<file path="src/rtl/program_sequencer.sv">
// Program sequencer: loads host instruction words into program memory (stage 00),
// then steps FETCH/DECODE/EXECUTE (01/10/11) with halt, restart and an executed-instruction counter.
// Ports: clk/rst_n; load_start/run_start/halt_req commands; load_valid/load_data/load_last/load_ready
// host handshake; stage/core_en to control logic; pmem_we/pmem_addr/pmem_wdata write port;
// prog_len/load_full/running/instr_count status.
module program_sequencer #(
  parameter int PROG_DEPTH = 256,
  parameter int ADDR_W     = 8,
  parameter int INSTR_W    = 12,
  parameter int CNT_W      = 16
) (
  input  logic               clk,
  input  logic               rst_n,
  input  logic               load_start,
  input  logic               run_start,
  input  logic               halt_req,
  input  logic               load_valid,
  input  logic [INSTR_W-1:0] load_data,
  input  logic               load_last,
  output logic               load_ready,
  output logic [1:0]         stage,
  output logic               core_en,
  output logic               pmem_we,
  output logic [ADDR_W-1:0]  pmem_addr,
  output logic [INSTR_W-1:0] pmem_wdata,
  output logic [ADDR_W:0]    prog_len,
  output logic               load_full,
  output logic               running,
  output logic [CNT_W-1:0]   instr_count
);

  localparam logic [1:0] S_IDLE = 2'd0;
  localparam logic [1:0] S_LOAD = 2'd1;
  localparam logic [1:0] S_RUN  = 2'd2;

  localparam logic [1:0] ST_LOAD    = 2'b00;
  localparam logic [1:0] ST_FETCH   = 2'b01;
  localparam logic [1:0] ST_DECODE  = 2'b10;
  localparam logic [1:0] ST_EXECUTE = 2'b11;

  localparam logic [ADDR_W:0] DEPTH = (ADDR_W+1)'(PROG_DEPTH);

  logic [1:0]      state;
  // One bit wider than the memory address so "all PROG_DEPTH slots used" is representable.
  logic [ADDR_W:0] wr_addr;
  // Set once the final beat is accepted; holds LOAD for the cycle its write issues.
  logic            load_done;
  logic            halt_lat;
  logic            accept;
  logic            last_slot;

  assign load_ready = (state == S_LOAD) && !load_done && (wr_addr < DEPTH);
  assign accept     = load_valid && load_ready;
  assign last_slot  = (wr_addr == DEPTH - 1'b1);
  assign core_en    = (state != S_IDLE);
  assign running    = (state == S_RUN);

  always_ff @(posedge clk) begin
    if (!rst_n) begin
      state       <= S_IDLE;
      stage       <= ST_LOAD;
      wr_addr     <= '0;
      load_done   <= 1'b0;
      halt_lat    <= 1'b0;
      pmem_we     <= 1'b0;
      pmem_addr   <= '0;
      pmem_wdata  <= '0;
      prog_len    <= '0;
      load_full   <= 1'b0;
      instr_count <= '0;
    end else begin
      // Write port is a one-cycle registered copy of the accepted beat.
      pmem_we <= accept;
      if (accept) begin
        pmem_addr  <= wr_addr[ADDR_W-1:0];
        pmem_wdata <= load_data;
      end

      case (state)
        S_IDLE: begin
          // stage is left untouched here so the control logic sees its last value.
          if (load_start) begin
            state     <= S_LOAD;
            stage     <= ST_LOAD;
            wr_addr   <= '0;
            load_full <= 1'b0;
            load_done <= 1'b0;
          end else if (run_start && (prog_len != '0)) begin
            state    <= S_RUN;
            stage    <= ST_FETCH;
            halt_lat <= 1'b0;
          end
        end

        S_LOAD: begin
          if (load_done) begin
            state <= S_IDLE;
          end else if (accept) begin
            wr_addr <= wr_addr + 1'b1;
            if (load_last || last_slot) begin
              prog_len  <= wr_addr + 1'b1;
              load_full <= !load_last;
              load_done <= 1'b1;
            end
          end
        end

        S_RUN: begin
          if (halt_req) halt_lat <= 1'b1;
          case (stage)
            ST_FETCH:  stage <= ST_DECODE;
            ST_DECODE: stage <= ST_EXECUTE;
            ST_EXECUTE: begin
              if (!(&instr_count)) instr_count <= instr_count + 1'b1;
              // A halt seen in this same EXECUTE cycle still stops here.
              if (halt_lat || halt_req) begin
                state    <= S_IDLE;
                halt_lat <= 1'b0;
              end else begin
                stage <= ST_FETCH;
              end
            end
            default:   stage <= ST_FETCH;
          endcase
        end

        default: state <= S_IDLE;
      endcase
    end
  end

endmodule
</file>
<file path="config.mk">
export PLATFORM = ihp-sg13g2
export DESIGN_NAME = program_sequencer
export DESIGN_NICKNAME = d
export VERILOG_FILES = /design/src/rtl/program_sequencer.sv
export SDC_FILE = /design/constraint.sdc
export NUM_CORES = 1
export LEC_CHECK = 0
export BUFFER_PORTS_ARGS = -buffer_cell sg13g2_buf_2
export CORE_AREA = 18 18 120 123
export DETAILED_ROUTE_END_ITERATION = 7
export DIE_AREA = 0 0 138 141
export PLACE_DENSITY = 0.86
export SYNTH_ARGS = -nofsm -noshare
export SYNTH_HDL_FRONTEND = slang
export SYNTH_SLANG_ARGS = --single-unit
</file>
<file path="constraint.sdc">
create_clock -name clk -period 1.4 [get_ports clk]
set_input_delay 0.14 -clock clk [delete_from_list [all_inputs] [get_ports clk]]
set_output_delay 0.14 -clock clk [all_outputs]
set_load 0.02 [all_outputs]
</file>
==> results of run 1 <==
==> layer usage <==
metal   track usage, %  wire length, microns  vias to the layer above
Metal1               -                     -                     1484
Metal2            21.3                  5990                     1220
Metal3            11.2                  4370                       72
Metal4          0.0735                   317                        0
Metal5               0                     0                        -
==> final timing paths <==
path / to / slack, ns / depth (start not counted) / from
setup / recovery: pmem_wdata[8]$_SDFFE_PN0P_ / 0.14 / 6 / state[0]$_SDFFE_PN0P_
hold / removal: pmem_addr[7]$_SDFFE_PN0P_ / 0.02 / 2 / rst_n
setup reg to reg: pmem_wdata[8]$_SDFFE_PN0P_ / 0.14 / 6 / state[0]$_SDFFE_PN0P_
hold reg to reg: pmem_wdata[10]$_SDFFE_PN0P_ / 0.30 / 2 / pmem_wdata[10]$_SDFFE_PN0P_
==> worst register-to-register path: stages, from the launching register on <==
cell and delay, ns:
dfrbpq_1 0.24, nand2b_1 0.14, or4_1 0.27, buf_1 0.16, buf_1 0.17, nand2_1 0.08
a21oi_1 0.08
==> through the flow <==
step | hold slack (ns) | util [%] | power, mW | instances
finish | 0.0210 | 70.5 | 4.05 | 515
global route | 0.00674 | 70.5 | 4.18 | 515
CTS | 0.0192 | 70.1 | 4.07 | 511
detailed placement | 0.292 | 64.3 | 2.71 | 480
global placement | 0.284 | 64.3 | 2.70 | 480
floorplan | 0.246 | - | 2.63 | 398
==> cells by family (layout without fill, tap and decap cells) <==
| kind of cell | after synthesis | in the layout | synth area share (%) |
|---|---|---|---|
| AOI/OAI and AO/OA | 60 | 60 | 10.0 |
| xor gates and xnor gates | 16 | 16 | 4.18 |
| buffers and inverters | 32 | 149 | 4.44 |
| other | 1 | 62 | 0.131 |
| and+or+nand+nor | 163 | 163 | 25.5 |
| DFF | 62 | 62 | 54.7 |
| muxes | 3 | 3 | 0.980 |
==> cells in the mapped netlist, drive strengths merged <==
cell type	number
nor2b	9
nand2b	8
tiehi	1
inv	15
mux2	3
nor2	36
nand3b	3
nand2	47
a21o	1
xnor2	11
and4	2
buf	17
nand3	11
or2	3
o21ai	15
xor2	5
nor4	6
nand4	5
or3	2
a22oi	2
a21oi	41
nor3	18
and3	2
dfrbpq	62
or4	2
and2	9
a221oi	1
==> state kept, by name (all words and copies together), names as in the netlist <==
| register | cells |
|---|---|
| stage | 2 |
| pmem_we | 1 |
| pmem_wdata | 12 |
| pmem_addr | 8 |
| state | 2 |
| instr_count | 16 |
| wr_addr | 9 |
| halt_lat | 1 |
| load_done | 1 |
| prog_len | 9 |
| load_full | 1 |
==> final cells by class <==
class                           count  share of cell area, %
Sequential cell                    62                   41.5
Timing Repair Buffer              115                   14.7
Clock buffer                       17                   5.35
Clock inverter                      2                  0.149
Tie cell                           62                   6.15
Multi-Input combinational cell    242                   31.0
Inverter                           15                   1.12
==> what timing repair did <==
action / in CTS / in global routing
resized for setup: 0 / 2
hold buffers: 12 / 0
endpoints found under the hold margin: 12 / 0
setup buffers: 0 / 4
endpoints found under the setup margin: 0 / 9
==> power breakdown <==
part / total, mW / switching, mW / internal [mW]
Clock: 1.35 / 0.483 / 0.863
Combinational: 0.248 / 0.148 / 0.0998
Sequential: 2.46 / 0.0156 / 2.44
==> run_results.csv, run 1 <==
group,metric,value,unit
status,status,"finished, violations left",
drt,drc,0,
cells_and_area,fin_nets,534,
cts,cts-root-buf,"buf_4",
worst_setup_path,worstPathRequired,1.60,ns
drt,dr.pass1.iters,4,
timing,tightestPinTransition,0.284,ns
timing,rsz0062_at_grt,"no",
drt,wl,10700,microns
timing,post-route-period-util,90.3,%
power,p_leak,230,nW
die,die_area,19500,sq um
timing,setup_tns,0,ns
drt,drt-initial-drc-count,162,
placement,pre_cts_ws,0.0612,ns
grt,grt_pass1_wl,17200,microns
cts,cts_tree,"done",
synth,synth_top_area_share,54.7,%
cells_and_area,final_cell_mix,"buf_2, dfrbpq_1, tiehi, nand2_1, a21oi_1",
cts,clk_pin_slew,0.03,ns
timing,drv_fanout,1,
timing,finalCriticalPeriod,1.26,ns
drt,wl_per_cell,20.7,microns
synth,postSynthCellCount,337,
timing,final_hold_viol_count,0,
timing,relSlewSlack,88.7,%
grt,grt_pass1_vias,2800,
timing,drv_slew,0,
placement,hpwlAfterDp,8340,microns
grt,gr-total-overflow,0,
grt,gr-usage-all-layers,7.79,%
synth,synth_cell_types,33,
worst_setup_path,path_max_fanout,8,
cells_and_area,nFillCells,502,
die,std_cell_rows,27,
die,tap_cells,0,
die,fp.dieH,141,microns
drt,routed_via_density,5.39,
synth,seq_area_frac_synth,54.7,%
drt,vias,2776,
timing,fin_skew,0.00778,ns
cells_and_area,seqCellArea,3040,sq um
synth,yosysWarnings,1,
worst_setup_path,worst_path_largest_cell_delay,0.27,ns
cells_and_area,final_common_cell,"buf_2",
worst_setup_path,crit_slowest_cell,"or4_1",
status,failed_checks,"fanout limit",
die,fp.dieW,138,microns
synth,syn_area,5550,sq um
cts,htreeDepth,4,
worst_setup_path,startpoint_type,"flop",
cts,numCtsBuffers,17,
cells_and_area,syn2layout_area_growth,31.8,%
timing,finalWorstSetupSlack,0.136,ns
cts,clock_path_buffers,2,
flow_run,cap_violations,0,
cts,clk_latency,0.33,ns
min_path,hp-class,"input port to flop",
placement,place_congestion,0.523,
synth,synth.area.top_cells,"dfrbpq_1, a21oi_1, nand2_1",
grt,antenna_found_initial,0,
worst_setup_path,endpoint_kind,"flop",
worst_setup_path,crit_top_cell,"buf_1",
worst_setup_path,worst_ep_arrival_time,1.47,ns
cts,cts.sinks,62,
cells_and_area,multiInputGateArea,2270,sq um
placement,port_buffers,70,
grt,grt_max_degree,17,
synth,avgSynthCellArea,16.5,sq um
power,ir_drop,4870,uV
cells_and_area,diodes,0,
worst_setup_path,cp.buffers_inverters,2,
worst_setup_path,critical_path_class,"flop to flop",
die,start_util,53.5,%
synth,yosys_register_bits,62,
die,io-pin-count,71,
placement,placedInstanceArea,6680,sq um
worst_setup_path,path_cells,"nand2b_1 -> or4_1 -> buf_1 -> buf_1 -> nand2_1 -> a21oi_1",
drt,final_antenna_net_count,0,
timing,setup_viol,0,
power,power_density,554,nW/um^2
cells_and_area,drive_above_1_share,18.3,%
timing,fmax,791,MHz
cells_and_area,postLayoutCellArea,7320,sq um
worst_setup_path,cpLargestDelayFamily,"simple AND/OR/NAND/NOR gates",
die,coreArea,10400,sq um
synth,synth_top_cell_by_area,"dfrbpq_1",
No activity file was read; power rests on OpenSTA's default activity.
==> run 2: changes to the inputs <==
--- a/config.mk
+++ b/config.mk
@@ -7,6 +7,7 @@
 export LEC_CHECK = 0
 export BUFFER_PORTS_ARGS = -buffer_cell sg13g2_buf_2
 export CORE_AREA = 18 18 120 123
+export CTS_BUF_LIST = sg13g2_buf_16
 export DETAILED_ROUTE_END_ITERATION = 7
 export DIE_AREA = 0 0 138 141
 export PLACE_DENSITY = 0.86
==> run_results.csv, run 2 (synthesized netlist as in run 1, its figures left out) <==
group,metric,value,unit
worst_setup_path,crit_slowest_cell,"dfrbpq_1",
cts,cts.sinks,62,
timing,post-route-period-util,91.0,%
status,failed_checks,"fanout limit",
placement,port_buffers,70,
cells_and_area,syn2layout_area_growth,34.9,%
worst_setup_path,worst_ep_arrival_time,1.37,ns
power,p_clk_share,46.8,%
cells_and_area,fin_nets,522,
placement,place_congestion,0.523,
die,fp.dieW,138,microns
cts,post_cts_resized,0,
power,p_leak,226,nW
cts,htreeDepth,4,
cells_and_area,seqCellArea,3040,sq um
cells_and_area,nFillCells,490,
min_path,hp-class,"input port to flop",
worst_setup_path,cp.buffers_inverters,2,
cts,clk_pin_slew,0.02,ns
cts,cts-root-buf,"buf_16",
grt,grt_pass1_vias,2732,
cts,cts_tree,"done",
worst_setup_path,worst_path_largest_cell_delay,0.25,ns
timing,setup_tns,0,ns
timing,tightestPinTransition,0.273,ns
timing,finalCriticalPeriod,1.27,ns
status,status,"finished, violations left",
grt,gr-usage-all-layers,7.68,%
cells_and_area,final_cell_mix,"buf_2, dfrbpq_1, tiehi, nand2_1, a21oi_1",
flow_run,cap_violations,0,
drt,wl,10600,microns
drt,drc,0,
drt,drt-initial-drc-count,184,
power,ir_drop,5660,uV
grt,grt_max_degree,17,
worst_setup_path,crit_top_cell,"buf_1",
worst_setup_path,worstPathRequired,1.49,ns
cells_and_area,diodes,0,
power,power_density,677,nW/um^2
die,std_cell_rows,27,
cells_and_area,drive_above_1_share,18.3,%
power,pwr-share-comb,4.5,%
timing,fmax,785,MHz
power,seqPwrFrac,48.7,%
timing,fin_skew,0.0181,ns
power,intPower,4.28,mW
die,coreArea,10400,sq um
grt,grt_pass1_wl,16900,microns
timing,rsz0062_at_grt,"no",
worst_setup_path,startpoint_type,"flop",
timing,drv_fanout,1,
die,start_util,53.5,%
cells_and_area,largest-register,"instr_count",
power,swShare,15.5,%
worst_setup_path,path_cells,"nand4_1 -> nor4_1 -> o21ai_1 -> buf_1 -> buf_1 -> nor2_1 -> nor3_1",
cells_and_area,largest_register_ffs,16,
timing,drv_slew,0,
grt,gr-total-overflow,0,
power,net-switching-power,786,uW
cells_and_area,top_regs,"instr_count: 16 flops, pmem_wdata: 12 flops",
cts,numCtsBuffers,17,
cts,cts_setup_buffers,0,
drt,vias,2719,
die,io-pin-count,71,
timing,setup_viol,0,
drt,routed_via_density,5.41,
worst_setup_path,path_max_fanout,8,
worst_setup_path,critical_path_class,"flop to flop",
cts,clk_latency,0.22,ns
cells_and_area,final_common_cell,"buf_2",
cts,clock_path_buffers,2,
die,tap_cells,0,
timing,relSlewSlack,89.1,%
timing,final_hold_viol_count,0,
die,fp.dieH,141,microns
drt,dr.pass1.iters,4,
cells_and_area,utilization,72.1,%
placement,hpwlAfterDp,8340,microns
drt,wl_per_cell,21.1,microns
cts,hold_buffers,0,
die,die_area,19500,sq um
worst_setup_path,cpLargestDelayFamily,"simple AND/OR/NAND/NOR gates",
worst_setup_path,endpoint_kind,"flop",
cells_and_area,multiInputGateArea,2260,sq um
grt,antenna_found_initial,0,
drt,final_antenna_net_count,0,
==> run 2: changes by cell type in the layout (fill, tap and decap cells not counted) <==
cell and delta:
buf_1 +1, buf_16 +17, buf_2 -1, buf_4 -1, buf_8 -16, dlygate4sd3_1 -12, nor4_1 +1, nor4_2 -1
==> run 2: final timing paths <==
kind	from	to	slack, ns	cells after the start
worst max-delay path	wr_addr[2]$_SDFFE_PN0P_	prog_len[3]$_SDFFE_PN0P_	0.13	7
worst min register to register	pmem_addr[6]$_SDFFE_PN0P_	pmem_addr[6]$_SDFFE_PN0P_	0.30	2
worst max register to register	wr_addr[2]$_SDFFE_PN0P_	prog_len[3]$_SDFFE_PN0P_	0.13	7
worst min-delay path	load_data[1]	pmem_wdata[1]$_SDFFE_PN0P_	0.1	3
==> run 2: final cells by class <==
type                       count  area share (%)
clock buffer                  17            10.3
inverter                      15            1.09
sequential                    62            40.6
multi-input combinational    242            30.2
clock inverter                 2           0.145
timing repair buffer         103            11.7
tie                           62            6.01
==> run 2: per-layer routing <==
metal   routed length, microns  global-route usage (%)  vias to the layer above
Metal5                       0                       0                        -
Metal1                       -                       -                     1458
Metal4                     217                  0.0735                        0
Metal3                    4360                    10.8                       59
Metal2                    6040                    21.4                     1202
==> run 2: power by group through the flow <==
stage	combinational (mW)	sequential, mW	clock, mW
floorplan	0.130	2.50	0
global placement	0.218	2.48	0
detailed placement	0.224	2.48	0
CTS	0.226	2.47	2.40
global route	0.252	2.47	2.48
finish	0.228	2.47	2.37
==> run 2: per-stage QoR <==
step / instances / hold WS [ns] / setup slack [ns] / instance area, sq um / power, mW
finish: 503 / 0.0980 / 0.125 / 7490 / 5.07
CTS: 499 / 0.0894 / 0.0722 / 7460 / 5.09
detailed placement: 480 / 0.292 / 0.0612 / 6680 / 2.71
global route: 503 / 0.0573 / 0.0239 / 7490 / 5.20
global placement: 480 / 0.284 / 0.110 / 6680 / 2.70
floorplan: 398 / 0.246 / 0.202 / 5990 / 2.63
==> run 2: worst min-delay path, stage by stage <==
cell and delay (ns):
buf_2 0.06, nand2_1 0.03, a21oi_1 0.05
==> run 3: changes to the inputs <==
--- a/config.mk
+++ b/config.mk
@@ -5,12 +5,12 @@
 export SDC_FILE = /design/constraint.sdc
 export NUM_CORES = 1
 export LEC_CHECK = 0
-export BUFFER_PORTS_ARGS = -buffer_cell sg13g2_buf_2
 export CORE_AREA = 18 18 120 123
 export CTS_BUF_LIST = sg13g2_buf_16
 export DETAILED_ROUTE_END_ITERATION = 7
 export DIE_AREA = 0 0 138 141
-export PLACE_DENSITY = 0.86
+export DONT_BUFFER_PORTS = 1
+export PLACE_DENSITY = 0.78
 export SYNTH_ARGS = -nofsm -noshare
 export SYNTH_HDL_FRONTEND = slang
 export SYNTH_SLANG_ARGS = --single-unit
==> run_results.csv, run 3 (synthesized netlist as in run 1, its figures left out) <==
group,metric,value,unit
cts,htreeDepth,4,
status,failed_checks,"fanout limit",
die,die_area,19500,sq um
cells_and_area,largest-register,"instr_count",
cells_and_area,syn2layout_area_growth,25.4,%
worst_setup_path,worst_path_largest_cell_delay,0.28,ns
worst_setup_path,crit_slowest_cell,"or4_1",
status,status,"finished, violations left",
drt,metal4_length,317,microns
cells_and_area,largest_register_ffs,16,
worst_setup_path,path_max_fanout,8,
worst_setup_path,critical_path_class,"flop to flop",
timing,tightestPinTransition,0.362,ns
placement,dp_cells,423,
grt,grt_pass1_vias,2558,
grt,gr-usage-all-layers,7.64,%
cells_and_area,stdcell_count,444,
cts,clk_latency,0.21,ns
drt,dr.pass1.iters,4,
cts,cts.sinks,62,
drt,drc,0,
die,io-pin-count,71,
timing,drv_slew,0,
placement,port_buffers,0,
min_path,hp-class,"input port to flop",
drt,wl_metal3,4200,microns
worst_setup_path,r2r_setup_slack,0.10,ns
timing,fmax,771,MHz
flow_run,cap_violations,0,
timing,holdWs,0.0226,ns
power,p_leak,256,nW
cells_and_area,nFillCells,493,
grt,grt_max_degree,17,
die,coreArea,10400,sq um
grt,antenna_found_initial,0,
power,intPower,4.26,mW
worst_setup_path,cpLargestDelayFamily,"simple AND/OR/NAND/NOR gates",
power,power_density,721,nW/um^2
worst_setup_path,worst_ep_arrival_time,1.38,ns
timing,relSlewSlack,85.6,%
timing,finalWorstSetupSlack,0.103,ns
drt,wl,10100,microns
drt,wl_per_cell,22.8,microns
timing,drv_fanout,1,
worst_setup_path,path_cells,"nand2b_1 -> or4_1 -> and2_1 -> buf_1 -> o21ai_1 -> a21oi_1",
timing,setup_tns,0,ns
die,tap_cells,0,
cts,numCtsBuffers,17,
cts,clk_pin_slew,0.02,ns
worst_setup_path,startpoint_type,"flop",
placement,pre_cts_ws,0.0491,ns
power,net-switching-power,764,uW
timing,finalCriticalPeriod,1.30,ns
timing,final_hold_viol_count,0,
placement,place_congestion,0.519,
drt,metal2_length,5620,microns
worst_setup_path,endpoint_kind,"flop",
power,p_clk_share,47.1,%
cts,cts-root-buf,"buf_16",
cts,hold_buffers,0,
cts,cts_tree,"done",
cts,clock_path_buffers,2,
cells_and_area,fin_nets,463,
worst_setup_path,worstPathRequired,1.49,ns
cells_and_area,final_cell_mix,"dfrbpq_1, tiehi, nand2_1, a21oi_1, buf_1",
timing,setup_viol,0,
timing,rsz0062_at_grt,"no",
grt,gr-total-overflow,0,
drt,final_antenna_net_count,0,
die,std_cell_rows,27,
power,ir_drop,9480,uV
timing,post-route-period-util,92.6,%
grt,grt_pass1_wl,16600,microns
drt,drt-initial-drc-count,197,
power,pwr-share-comb,3.4,%
placement,hpwlAfterDp,7790,microns
die,start_util,53.5,%
power,seqPwrFrac,49.5,%
worst_setup_path,cp.buffers_inverters,1,
die,fp.dieW,138,microns
cells_and_area,drive_above_1_share,5.41,%
drt,routed_via_density,5.64,
timing,fin_skew,0.00583,ns
drt,vias,2505,
cells_and_area,diodes,0,
cells_and_area,top_regs,"instr_count: 16 flops, pmem_wdata: 12 flops",
die,fp.dieH,141,microns
power,swShare,15.2,%
==> run 3: final timing paths <==
path,from,end,cells after the start
hold reg to reg,state[1]$_SDFFE_PN0P_,state[0]$_SDFFE_PN0P_,1
setup reg to reg,state[0]$_SDFFE_PN0P_,wr_addr[1]$_SDFFE_PN0P_,6
hold / removal,rst_n,load_full$_SDFFE_PN0P_,2
setup / recovery,state[0]$_SDFFE_PN0P_,wr_addr[1]$_SDFFE_PN0P_,6
==> run 3: area by class of cell <==
cell class,count,area (sq um),area share [%]
flip-flops and latches,62,3040,43.6
clock inverters,2,10.9,0.156
inverters,15,81.6,1.17
repair buffers,44,339,4.87
multi-input cells,242,2270,32.6
clock buffers,17,771,11.1
tie cells,62,450,6.46
==> run 3: repair_timing <==
action,CTS,global route
setup buffers,0,2
gates resized for setup,0,1
endpoints found under the hold margin,0,0
endpoints found under the setup margin,0,9
==> run 3: through the flow <==
step | utilization, % | area, sq um | total power [mW]
after floorplan | - | 5990 | 2.63
after global placement | 59.2 | 6150 | 2.66
after detailed placement | 59.2 | 6150 | 2.67
after CTS | 66.8 | 6930 | 5.05
after global routing | 67.0 | 6960 | 5.16
final | 67.0 | 6960 | 5.02
==> run 3: power groups by stage <==
stage	registers, mW	logic, mW	clock network [mW]
floorplan	2.50	0.130	0
CTS	2.48	0.168	2.40
global placement	2.50	0.161	0
global route	2.49	0.193	2.48
finish	2.48	0.169	2.37
detailed placement	2.50	0.166	0
==> run 3: metal layers <==
| layer | vias up | share of wire, % | global-route usage [%] |
|---|---|---|---|
| Metal3 | 58 | 41 | 11.3 |
| Metal2 | 1110 | 55 | 20.1 |
| Metal5 | - | 0 | 0 |
| Metal4 | 0 | 3.1 | 0.465 |
| Metal1 | 1337 | - | - |
